[config.mk]
export PLATFORM = asap7
export DESIGN_NAME = tpm_response_marshaller
export DESIGN_NICKNAME = d
export VERILOG_FILES = /design/src/rtl/tpm_response_marshaller.sv
export SDC_FILE = /design/constraint.sdc
export NUM_CORES = 1
export LEC_CHECK = 0
export BUFFER_PORTS_ARGS = -buffer_cell BUFx4_ASAP7_75t_R
export CELL_PAD_IN_SITES_DETAIL_PLACEMENT = 1
export CELL_PAD_IN_SITES_GLOBAL_PLACEMENT = 2
export CORE_MARGIN = 0.75
export CORE_UTILIZATION = 40
export CORNER = TC
export CTS_BUF_LIST = BUFx16f_ASAP7_75t_R
export CTS_CLUSTER_DIAMETER = 5
export DETAILED_ROUTE_END_ITERATION = 10
export PLACE_DENSITY_LB_ADDON = 0.1
export SYNTH_ARGS = -nofsm -noshare
export SYNTH_HDL_FRONTEND = slang
export SYNTH_SLANG_ARGS = --single-unit
[constraint.sdc]
# times in ps, capacitances in fF
create_clock -name clock -period 659 [get_ports clock]
set_clock_uncertainty 5 [all_clocks]
set_input_delay 65.9 -clock clock [delete_from_list [all_inputs] [get_ports clock]]
set_output_delay 65.9 -clock clock [all_outputs]
set_load 5 [all_outputs]
[src/rtl/tpm_response_marshaller.sv]
// TPM 2.0 response marshaller: serialises tag/size/code header and the parameter area
// from a sync-read buffer onto a big-endian valid/ready byte stream.
module tpm_response_marshaller #(
    parameter int unsigned MAX_PARAM_BYTES = 64,
    parameter int unsigned PARAM_AW        = 6
) (
    input  logic                clock,
    input  logic                reset_n,
    input  logic                rsp_start,
    input  logic [15:0]         rsp_tag,
    input  logic [31:0]         rsp_code,
    input  logic [15:0]         param_len,
    output logic                param_rd_en,
    output logic [PARAM_AW-1:0] param_rd_addr,
    input  logic [7:0]          param_rd_data,
    output logic [7:0]          byte_out,
    output logic                byte_valid,
    input  logic                byte_ready,
    output logic                byte_last,
    output logic                busy,
    output logic                done,
    output logic [31:0]         rsp_size
);

    localparam int unsigned PlenW = $clog2(MAX_PARAM_BYTES + 1);
    localparam logic [15:0] TagNoSessions = 16'h8001;
    localparam logic [31:0] RcFailure     = 32'h0000_0101;

    typedef enum logic [1:0] {Idle, Hdr, Param, Done} state_t;

    state_t              state;
    logic [15:0]         tagQ;
    logic [31:0]         codeQ;
    logic [PlenW-1:0]    plenQ;
    logic [3:0]          hdrIdx;
    logic [PARAM_AW-1:0] rdAddr;
    logic                rdDone;
    logic                rdPend;
    logic                skidValid;
    logic [7:0]          skidData;
    logic [PlenW-1:0]    outCnt;

    logic [15:0]      newTag;
    logic [31:0]      newCode;
    logic [PlenW-1:0] newPlen;
    logic             hdrEnd;
    logic             paramEnd;
    logic             adv;
    logic             wantParam;
    logic             loadParam;
    logic [7:0]       nextParamByte;
    logic             skidNextValid;
    logic [7:0]       skidNextData;

    function automatic logic [7:0] hdrByte(input logic [3:0] idx, input logic [15:0] tag,
                                           input logic [31:0] size, input logic [31:0] code);
        logic [7:0] b;
        case (idx)
            4'd0:    b = tag[15:8];
            4'd1:    b = tag[7:0];
            4'd2:    b = size[31:24];
            4'd3:    b = size[23:16];
            4'd4:    b = size[15:8];
            4'd5:    b = size[7:0];
            4'd6:    b = code[31:24];
            4'd7:    b = code[23:16];
            4'd8:    b = code[15:8];
            4'd9:    b = code[7:0];
            default: b = 8'h00;
        endcase
        return b;
    endfunction

    // Error and oversize responses carry no parameters and the no-sessions tag.
    always_comb begin
        newTag  = rsp_tag;
        newCode = 32'h0;
        newPlen = param_len[PlenW-1:0];
        if (rsp_code != 32'h0) begin
            newTag  = TagNoSessions;
            newCode = rsp_code;
            newPlen = '0;
        end else if (32'(param_len) > MAX_PARAM_BYTES) begin
            newTag  = TagNoSessions;
            newCode = RcFailure;
            newPlen = '0;
        end
    end

    always_comb begin
        adv           = !byte_valid || byte_ready;
        hdrEnd        = (state == Hdr) && byte_ready && (hdrIdx == 4'd9);
        paramEnd      = (state == Param) && byte_valid && byte_ready && byte_last;
        wantParam     = (hdrEnd && (plenQ != '0)) || ((state == Param) && adv && !paramEnd);
        loadParam     = wantParam && (skidValid || rdPend);
        nextParamByte = skidValid ? skidData : param_rd_data;
        // Returning read data bypasses the skid only when it goes straight to the output.
        if (loadParam) begin
            skidNextValid = skidValid && rdPend;
        end else begin
            skidNextValid = skidValid || rdPend;
        end
        skidNextData = (rdPend && !(loadParam && !skidValid)) ? param_rd_data : skidData;
        // A read is only issued when its data is guaranteed a free skid slot next cycle.
        param_rd_en  = ((state == Hdr) || (state == Param)) && !rdDone && !skidNextValid;
    end

    assign param_rd_addr = rdAddr;

    always_ff @(posedge clock or negedge reset_n) begin
        if (!reset_n) begin
            state      <= Idle;
            tagQ       <= '0;
            codeQ      <= '0;
            plenQ      <= '0;
            hdrIdx     <= '0;
            rdAddr     <= '0;
            rdDone     <= 1'b0;
            rdPend     <= 1'b0;
            skidValid  <= 1'b0;
            skidData   <= '0;
            outCnt     <= '0;
            byte_out   <= '0;
            byte_valid <= 1'b0;
            byte_last  <= 1'b0;
            busy       <= 1'b0;
            done       <= 1'b0;
            rsp_size   <= '0;
        end else begin
            unique case (state)
                Idle: begin
                    if (rsp_start) begin
                        tagQ       <= newTag;
                        codeQ      <= newCode;
                        plenQ      <= newPlen;
                        rsp_size   <= 32'd10 + 32'(newPlen);
                        hdrIdx     <= '0;
                        rdAddr     <= '0;
                        rdDone     <= (newPlen == '0);
                        rdPend     <= 1'b0;
                        skidValid  <= 1'b0;
                        outCnt     <= '0;
                        byte_out   <= newTag[15:8];
                        byte_valid <= 1'b1;
                        byte_last  <= 1'b0;
                        busy       <= 1'b1;
                        state      <= Hdr;
                    end
                end
                Hdr: begin
                    if (byte_ready) begin
                        if (hdrIdx == 4'd9) begin
                            if (plenQ == '0) begin
                                byte_valid <= 1'b0;
                                byte_last  <= 1'b0;
                                busy       <= 1'b0;
                                done       <= 1'b1;
                                state      <= Done;
                            end else begin
                                state <= Param;
                            end
                        end else begin
                            hdrIdx    <= hdrIdx + 4'd1;
                            byte_out  <= hdrByte(hdrIdx + 4'd1, tagQ, rsp_size, codeQ);
                            byte_last <= (hdrIdx == 4'd8) && (plenQ == '0);
                        end
                    end
                end
                Param: begin
                    if (paramEnd) begin
                        byte_valid <= 1'b0;
                        byte_last  <= 1'b0;
                        busy       <= 1'b0;
                        done       <= 1'b1;
                        state      <= Done;
                    end else if (adv && !loadParam) begin
                        byte_valid <= 1'b0;
                    end
                end
                Done: begin
                    done  <= 1'b0;
                    state <= Idle;
                end
                default: state <= Idle;
            endcase

            if (loadParam) begin
                byte_out   <= nextParamByte;
                byte_valid <= 1'b1;
                byte_last  <= (outCnt == plenQ - PlenW'(1));
                outCnt     <= outCnt + PlenW'(1);
            end

            if ((state == Hdr) || (state == Param)) begin
                rdPend    <= param_rd_en;
                skidValid <= skidNextValid;
                skidData  <= skidNextData;
                // The address parks on the last byte so it never points past the area.
                if (param_rd_en) begin
                    if (PlenW'(rdAddr) == plenQ - PlenW'(1)) begin
                        rdDone <= 1'b1;
                    end else begin
                        rdAddr <= rdAddr + PARAM_AW'(1);
                    end
                end
            end
        end
    end

endmodule

==> results.yml, run 1 <==
power:
  ir_drop_v: 0.00289
  leakage_nw: 84.9
  p_per_area_nw_per_um2: 8810
synthesis:
  yosysSeqAreaShare_pct: 42.6
  synth_area_um2: 91.6
  synth_cells: 662
  synth.cells.most_frequent: "DFFASRHQNx1, AO21x1, NOR2x1"
  synthTopCellsByArea: "DFFASRHQNx1, AO21x1, NOR2x1"
  yosysMostFrequentCell: "DFFASRHQNx1"
  yosysTopAreaCell: "DFFASRHQNx1"
  avgSynthCellArea_um2: 0.138
  synth_async_sr_flop_share_pct: 100
  synthFlopType: "DFFASRHQNx1"
  synth_top_area_share_pct: 42.6
  yosysUniqueCellTypes: 43
  yosys_warnings: 1
  ys_seq_elements: 103
worst_setup_path:
  arrival_ps: 426
  critPathLaunch: "state[1]"
  cp_slowest_cell: "DFFASRHQNx1"
  end_kind: "primary output"
  r2r_start: "state[1]"
  critPathCapture: "param_rd_en"
  critPathMaxFanout: 16
  cp_top_family: "compound AO/OA/AOI/OAI gates"
  path_class: "flip-flop to primary output"
  r2r_cells: 6
  path_cells: "INVx1 > OR4x1 > OA33x2 > AO21x2 > INVx2 > BUFx4"
  start_kind: "flip-flop"
  slowest_delay_ps: 112
  r2r_slack_ps: 246
  r2r-end: "param_rd_addr[3]"
  cp.buffers_inverters: 3
  cp_num_cells: 6
  required_ps: 588
grt:
  grt-ovfl-total: 0
  use_m4_pct: 3.21
  grt_pass1_wl_mm: 3.46
  track_usage_pct: 9.79
  grt_pass1_vias: 6471
  use_m2_pct: 23.1
  top_usage_layer: "M2"
  grt_max_degree: 60
  use_m3_pct: 19.5
timing:
  slew_viol_final: 0
  rsz0062_at_grt: "false"
  finalSetupTns_ps: 0
  fmax_ghz: 2.01
  layout_setup_ws_ps: 163
  max_slew_margin_pct: 22.8
  post-route-period-util_pct: 75.3
  setup_viol: 0
  worst_pin_slew_ps: 247
  finalHoldViolations: 0
  period_minus_slack_ps: 496
route:
  vias: 6819
  vias_per_cell: 7.19
  drc: 0
  drt_first_pass_iters: 4
  drt_iter0_markers: 163
  drtAntennaViolNets: 0
  routed_wl_mm: 2.23
  wl_per_cell_um: 2.35
final_layout:
  nNetsFinal: 910
  areaGrowthSynthToFinish_pct: 19.7
  fillers: 1475
  layout-drive-gt1-share_pct: 27.2
  multiInputGateArea_um2: 44.5
  fin_cells: 949
  antenna_cells: 0
  seqCellArea_um2: 39.0
placement:
  pre_cts_ws_ps: 223
  dpl.hpwl_mm: 1.70
  gp_congestion: 0.563
  place_inst: 933
  numPortBuffers: 101
floorplanning:
  start_util_pct: 40.8
  io_pins: 127
  die_x_um: 16.6
  die_area_um2: 277
  num_rows: 55
  core_area_um2: 225
  die_height_um: 16.6
clocking:
  postCtsSetupBuffers: 0
  clock_latency_ps: 51
  clk_pin_slew_ps: 16
  htreeDepth: 3
  ctsHoldBuffers: 0
  cts_root_buf: "BUFx16f"
  cts_buffers: 9
  cts_tree: "built"
  clockBufferDepth: 2
  cts_resized: 0
  cts.sinks: 103
min_path:
  worst_hold_path_type: "input port to asynchronous set/reset pin"
run_status:
  status: "completed"
run:
  maxCapViolCount: 0
-- metal layers --
layer	vias to the layer above	wire, µm
M1	2480	-
M4	77	172
M7	-	0
M6	0	0
M5	0	66
M2	3893	905
M3	369	1080
-- layout make-up --
class	count	area share, %
timing repair buffer	104	9.70
multi-input combinational	428	40.6
clock buffer	9	2.63
clock inverter	7	0.998
sequential	103	35.6
inverter	60	2.41
tap	110	2.93
tie	128	5.11
-- cell families (layout without fill, tap and decap cells) --
group / after synthesis / in the layout / synth area share, %
AOI/OAI and AO/OA: 184 / 184 / 22.0
buffers and inverters: 129 / 180 / 8.69
other: 2 / 128 / 0.0955
and+or+nand+nor: 223 / 223 / 22.9
DFF: 103 / 103 / 42.6
adders and majority gates: 1 / 1 / 0.143
xor gates and xnor gates: 20 / 20 / 3.50
-- worst min-delay path by stage --
stage                            end  slack (ps)  cells after the start
floorplan                       busy          40                      0
global placement            codeQ[0]          51                      1
detailed placement          codeQ[0]          52                      1
CTS                 param_rd_addr[1]          28                      1
global route        param_rd_addr[1]          26                      1
finish              param_rd_addr[1]          20                      1
-- worst register-to-register path, delay by kind of cell (launching register included) --
| family | cells | stage delay, ps |
|---|---|---|
| buf+inv | 1 | 47 |
| flops | 1 | 112 |
| simple gates | 2 | 108 |
| compound gates | 3 | 123 |
-- flip-flops by register name (all words and copies together) (netlist names), 2 cells and up --
signal         cells
hdrIdx             4
skidData           8
plenQ              7
rsp_size           6
state              2
byte_out           8
codeQ             32
outCnt             7
param_rd_addr      6
tagQ              16
-- power breakdown --
| part | switching, mW | leakage [nW] | internal (mW) |
|---|---|---|---|
| clock | 0.0820 | 5.41 | 0.100 |
| sequential | 0.0654 | 18.2 | 0.250 |
| combinational | 0.237 | 61.3 | 0.231 |
-- per-stage QoR --
step	instance area, µm²	power (mW)	hold WS (ps)	util, %
CTS	110	0.969	27.9	48.8
finish	110	0.966	20.2	48.8
detailed placement	106	0.787	52.3	47.0
global route	110	1.00	25.6	48.8
floorplan	97.1	0.707	39.7	-
global placement	106	0.780	51.2	47.0
-- cell usage in the layout (no fill, tap or decap), types with 3 or more instances in the layout --
master and n:
TIEHIx1 103, BUFx4 101, OA33x2 3, AND4x1 6, OA22x2 7, DFFASRHQNx1 103, INVx1 59, AND2x2 11
OAI21x1 16, AOI22x1 3, OA21x2 22, NAND3x1 4, AND3x1 34, AO21x1 83, AOI21x1 5, BUFx16f 9
OR2x2 19, NOR2x1 67, OA211x2 15, AND5x1 4, TIELOx1 25, NAND2x1 29, OAI22x1 9, XOR2x2 5
OR4x1 22, XNOR2x2 15, OA222x2 3, AO221x1 10, OR3x1 20
(Power assumes the default switching activity.)
==> run 2: changes to the inputs <==
--- a/config.mk
+++ b/config.mk
@@ -5,11 +5,12 @@
 export SDC_FILE = /design/constraint.sdc
 export NUM_CORES = 1
 export LEC_CHECK = 0
+export ABC_AREA = 1
 export BUFFER_PORTS_ARGS = -buffer_cell BUFx4_ASAP7_75t_R
 export CELL_PAD_IN_SITES_DETAIL_PLACEMENT = 1
 export CELL_PAD_IN_SITES_GLOBAL_PLACEMENT = 2
 export CORE_MARGIN = 0.75
-export CORE_UTILIZATION = 40
+export CORE_UTILIZATION = 34
 export CORNER = TC
 export CTS_BUF_LIST = BUFx16f_ASAP7_75t_R
 export CTS_CLUSTER_DIAMETER = 5
==> constraint.sdc (replaced) <==
# times in ps, capacitances in fF
create_clock -name clock -period 400 [get_ports clock]
set_clock_uncertainty 5 [all_clocks]
set_input_delay 40 -clock clock [delete_from_list [all_inputs] [get_ports clock]]
set_output_delay 40 -clock clock [all_outputs]
set_load 5 [all_outputs]
==> results.yml, run 2 <==
power:
  finalPower_mw: 1.44
  p_sw_uw: 604
  p_sw_share_pct: 42.1
  leakage_nw: 85.8
  clockPowerShare_pct: 20.9
  comb_power_share_pct: 46.1
  p_per_area_nw_per_um2: 12300
  ir_drop_v: 0.00390
  seq_power_share_pct: 33.0
  p_int_uw: 832
clocking:
  cts_buffers: 9
  postCtsSetupBuffers: 0
  cts_tree: "built"
  ctsHoldBuffers: 0
  clockBufferDepth: 2
  cts_resized: 0
  cts_root_buf: "BUFx16f"
  clk_pin_slew_ps: 20
  cts.sinks: 103
  clock_latency_ps: 53
  htreeDepth: 3
final_layout:
  top_regs: "codeQ x32, tagQ x16"
  largest_reg_flops: 32
  nNetsFinal: 1022
  final_cell_mix: "NOR2x1, DFFASRHQNx1, TIEHIx1"
  antenna_cells: 0
  top_register: "codeQ"
  areaGrowthSynthToFinish_pct: 20.7
  final_common_cell: "NOR2x1"
  layout-drive-gt1-share_pct: 21.9
  post-route-util_pct: 41.5
  fin_cells: 1074
synthesis:
  synth-simple-area-share_pct: 26.2
  synth.cells.most_frequent: "NOR2x1, DFFASRHQNx1, INVx1"
  synthTopCellsByArea: "DFFASRHQNx1, NOR2x1, AO21x1"
  synth_comb_area_leader: "simple AND/OR/NAND/NOR gates"
  synth_cells: 752
  ys_seq_elements: 103
  yosysTopAreaCell: "DFFASRHQNx1"
  synth_async_sr_flop_share_pct: 100
  synth_compound_area_share_pct: 21.4
  yosysMostFrequentCell: "NOR2x1"
  yosys_warnings: 1
  synth-xor-area-share_pct: 2.48
  synth_adder_area_share_pct: 0
  synthFlopType: "DFFASRHQNx1"
  synth_area_um2: 97.0
  avgSynthCellArea_um2: 0.129
  yosysUniqueCellTypes: 39
  synth_top_area_share_pct: 40.3
  yosysSeqAreaShare_pct: 40.3
route:
  drc: 0
  vias: 7028
  wl_per_cell_um: 2.19
  drt_iter0_markers: 131
  drtAntennaViolNets: 0
  routed_wl_mm: 2.36
  drt_first_pass_iters: 4
  vias_per_cell: 6.54
timing:
  setup_viol: 0
  finalSetupTns_ps: 0
  fmax_ghz: 2.71
  worst_pin_slew_ps: 312
  max_slew_margin_pct: 2.41
  holdWs_ps: 8.96
  finalHoldViolations: 0
  slew_viol_final: 0
  period_minus_slack_ps: 370
  post-route-period-util_pct: 92.4
  rsz0062_at_grt: "false"
min_path:
  hold_depth: 2
  min_from: "rsp_code[13]"
  worst_hold_path_type: "input port to flip-flop"
  min_to: "codeQ[13]"
worst_setup_path:
  start_kind: "flip-flop"
  r2r-end: "byte_out[7]"
  end_kind: "primary output"
  r2r_start: "state[0]"
  r2r_slack_ps: 31
  critPathMaxFanout: 12
  r2r_cells: 9
  path_class: "flip-flop to primary output"
  arrival_ps: 325
  required_ps: 355
floorplanning:
  start_util_pct: 34.4
  core_area_um2: 282
  die_height_um: 18.4
  die_area_um2: 338
  die_x_um: 18.4
  num_rows: 62
  io_pins: 127
grt:
  grt_pass1_vias: 7002
  grt_pass1_wl_mm: 3.67
  grt-ovfl-total: 0
  grt_max_degree: 96
  track_usage_pct: 8.62
run_status:
  status: "completed"
run:
  maxCapViolCount: 0
placement:
  gp_congestion: 0.562
  dpl.hpwl_mm: 1.85
  place_inst: 1059
  numPortBuffers: 101
==> run 2: changes by cell type after synthesis, moves of 13 or more <==
cell / delta
AOI21x1: +16
BUFx2: -14
INVx1: +37
NAND2x1: +25
NOR2x1: +60
OA21x2: -13
OR2x2: -18
OR4x1: -21
XNOR2x2: -13
==> run 2: final cells by class <==
| type | instances | area, µm² |
|---|---|---|
| repair buffers | 115 | 11.6 |
| clock buffers | 9 | 2.89 |
| tie cells | 128 | 5.60 |
| clock inverters | 6 | 1.09 |
| fillers | 1810 | 165 |
| flip-flops and latches | 103 | 39.0 |
| well taps | 124 | 3.62 |
| multi-input cells | 485 | 48.5 |
| inverters | 104 | 4.68 |
==> run 2: worst max path at each step <==
stage | startpoint | endpoint | cells past startpoint
2_1_floorplan | state[0] | param_rd_addr[2] | 10
3_3_place_gp | state[0] | byte_out[7] | 9
3_5_place_dp | state[0] | outCnt[6] | 9
4_1_cts | state[0] | param_rd_en | 7
5_1_grt | state[0] | outCnt[6] | 9
6_report | state[0] | param_rd_en | 7
==> run 2: kinds of logic (layout without fill, tap and decap cells) <==
group / Yosys count / in the layout
simple gates: 275 / 275
compound gates: 195 / 195
buf+inv: 162 / 234
flops: 103 / 103
xor+xnor: 15 / 15
other cells: 2 / 128
==> run 2: through the flow <==
stage	worst slack, ps	cell area, µm²
after global routing	15.0	117
after floorplan	55.8	103
after global placement	43.0	113
after detailed placement	30.3	113
final	30.3	117
after CTS	29.3	117
==> run 2: power groups by stage <==
stage	logic, mW	registers [mW]	clock network (mW)
floorplan	0.558	0.457	0
global placement	0.659	0.478	0
detailed placement	0.664	0.479	0
CTS	0.666	0.474	0.304
global route	0.699	0.479	0.315
finish	0.663	0.473	0.300
==> run 2: critical path: stages, from the launching register on <==
cell	delay (ps)
DFFASRHQNx1	87
NOR2x2	42
NOR2x1	28
INVx2	19
AND2x2	26
INVx1	11
AOI21x1	22
BUFx4	37
==> run 2: metal layers <==
| layer | global-route usage (%) | vias to the layer above | wire length, µm |
|---|---|---|---|
| M1 | - | 2674 | - |
| M2 | 20.6 | 3942 | 1010 |
| M3 | 17.2 | 326 | 1140 |
| M4 | 1.80 | 86 | 129 |
| M5 | 2.57 | 0 | 77 |
| M6 | 0 | 0 | 0 |
| M7 | 0 | - | 0 |
==> run 3: changes to the inputs <==
--- a/config.mk
+++ b/config.mk
@@ -9,11 +9,13 @@
 export BUFFER_PORTS_ARGS = -buffer_cell BUFx4_ASAP7_75t_R
 export CELL_PAD_IN_SITES_DETAIL_PLACEMENT = 1
 export CELL_PAD_IN_SITES_GLOBAL_PLACEMENT = 2
+export CORE_ASPECT_RATIO = 0.6
 export CORE_MARGIN = 0.75
 export CORE_UTILIZATION = 34
 export CORNER = TC
 export CTS_BUF_LIST = BUFx16f_ASAP7_75t_R
 export CTS_CLUSTER_DIAMETER = 5
+export CTS_CLUSTER_SIZE = 16
 export DETAILED_ROUTE_END_ITERATION = 10
 export PLACE_DENSITY_LB_ADDON = 0.1
 export SYNTH_ARGS = -nofsm -noshare
==> results.yml, run 3 (same netlist as run 2, synthesis figures left out) <==
grt:
  grt-ovfl-total: 0
  grt_max_degree: 96
  grt_pass1_vias: 6860
  track_usage_pct: 9.19
  use_m2_pct: 23.9
  grt_pass1_wl_mm: 3.83
  top_usage_layer: "M2"
  use_m4_pct: 3.46
  use_m3_pct: 15.9
worst_setup_path:
  r2r_slack_ps: 21
  arrival_ps: 405
  cp_slowest_cell: "DFFASRHQNx1"
  path_class: "flip-flop to flip-flop"
  path_cells: "INVx3 > NOR2x2 > NAND2x2 > NOR2x1 > INVx1 > AO21x1 > INVx2 > AOI21x1 > AO21x1"
  start_kind: "flip-flop"
  required_ps: 426
  slowest_delay_ps: 87
  end_kind: "flip-flop"
  critPathMaxFanout: 13
  cp_common_cell: "AO21x1"
floorplanning:
  start_util_pct: 34.4
  die_area_um2: 340
  die_height_um: 14.6
  die_x_um: 23.3
  num_rows: 48
  core_area_um2: 282
  io_pins: 127
route:
  wl_per_cell_um: 2.38
  drtAntennaViolNets: 0
  drc: 0
  vias_per_cell: 6.91
  routed_wl_mm: 2.50
  vias: 7251
  drt_first_pass_iters: 3
  drt_iter0_markers: 213
power:
  p_sw_uw: 603
  p_sw_share_pct: 42.1
  leakage_nw: 86.0
  clockPowerShare_pct: 20.0
  ir_drop_v: 0.00655
  comb_power_share_pct: 46.9
  seq_power_share_pct: 33.1
  p_int_uw: 830
  p_per_area_nw_per_um2: 12400
final_layout:
  final_common_cell: "NOR2x1"
  areaGrowthSynthToFinish_pct: 19.6
  layout-drive-gt1-share_pct: 22.1
  fin_cells: 1049
  final_area_um2: 116
  nNetsFinal: 1024
  top_register: "codeQ"
  top_regs: "codeQ x32, tagQ x16"
  largest_reg_flops: 32
  fillers: 1789
  final_cell_mix: "NOR2x1, DFFASRHQNx1, TIEHIx1"
  post-route-util_pct: 41.1
  antenna_cells: 0
timing:
  period_minus_slack_ps: 379
  max_slew_margin_pct: 21.6
  layout_setup_ws_ps: 21.4
  fmax_ghz: 2.64
  setup_viol: 0
  finalSetupTns_ps: 0
  finalHoldViolations: 0
  worst_pin_slew_ps: 251
  slew_viol_final: 0
  post-route-period-util_pct: 94.6
  rsz0062_at_grt: "false"
min_path:
  worst_hold_path_type: "input port to asynchronous set/reset pin"
clocking:
  clk_pin_slew_ps: 13
  clock_latency_ps: 52
  cts_resized: 0
  cts_buffers: 9
  clockBufferDepth: 2
  cts.sinks: 103
  htreeDepth: 3
  cts_root_buf: "BUFx16f"
  ctsHoldBuffers: 0
  cts_tree: "built"
placement:
  dpl.hpwl_mm: 1.97
  numPortBuffers: 101
  place_inst: 1032
  gp_congestion: 0.557
  dpl_cell_area_um2: 113
  pre_cts_ws_ps: 27.1
run:
  maxCapViolCount: 0
run_status:
  status: "completed"
run 3: changes by cell type in the layout (fill, tap and decap cells not counted), sizes merged:
cell and change:
INV +3, BUF +2, CKINVDC -2
run 3: area by class of cell:
type                            instances  area [µm²]  area share, %
Multi-Input combinational cell        485        48.5           41.9
Sequential cell                       103        39.0           33.7
Timing Repair Buffer                  117        11.9           10.3
Tie cell                              128        5.60           4.83
Inverter                              104        4.68           4.04
Clock buffer                            9        2.89           2.49
Tap cell                               96        2.80           2.41
Clock inverter                          7       0.481          0.415
run 3: per-stage QoR:
stage          power (mW)  hold WS [ps]
2_1_floorplan        1.01          13.8
3_3_place_gp         1.15          53.2
3_5_place_dp         1.15          53.4
4_1_cts              1.44          5.98
5_1_grt              1.49          5.38
6_report             1.43          3.79
run 3: worst paths after layout:
check	start	endpoint	cells past startpoint
min reg2reg	rsp_size[4]	rsp_size[4]	1
min	reset_n	param_rd_addr[3]	1
max reg2reg	state[0]	outCnt[6]	9
max in group asynchronous	reset_n	tagQ[10]	2
min in group clock	rsp_code[31]	codeQ[31]	2
max	state[0]	outCnt[6]	9
run 3: metal layers:
layer / up-vias / wire length [µm]
M7: - / 0
M5: 0 / 72
M2: 4131 / 1160
M4: 86 / 199
M3: 355 / 1060
M1: 2679 / -
M6: 0 / 0
run 3: worst max-delay path: cells and delay by family, from the launching register on:
family	cells	cell delay [ps]
compound gates	3	101
buf+inv	3	97
flops	1	87
simple gates	3	65
run 3: repair_timing:
action                                  CTS  global route
endpoints found under the setup margin    0             1
endpoints found under the hold margin     0             0
setup buffers                             0             1
run 3: power groups by stage:
stage	Combinational [mW]	Sequential, mW	Clock (mW)
final	0.673	0.474	0.286
after global routing	0.710	0.482	0.301
after CTS	0.675	0.476	0.291
after detailed placement	0.673	0.479	0
after global placement	0.668	0.478	0
after floorplan	0.558	0.457	0
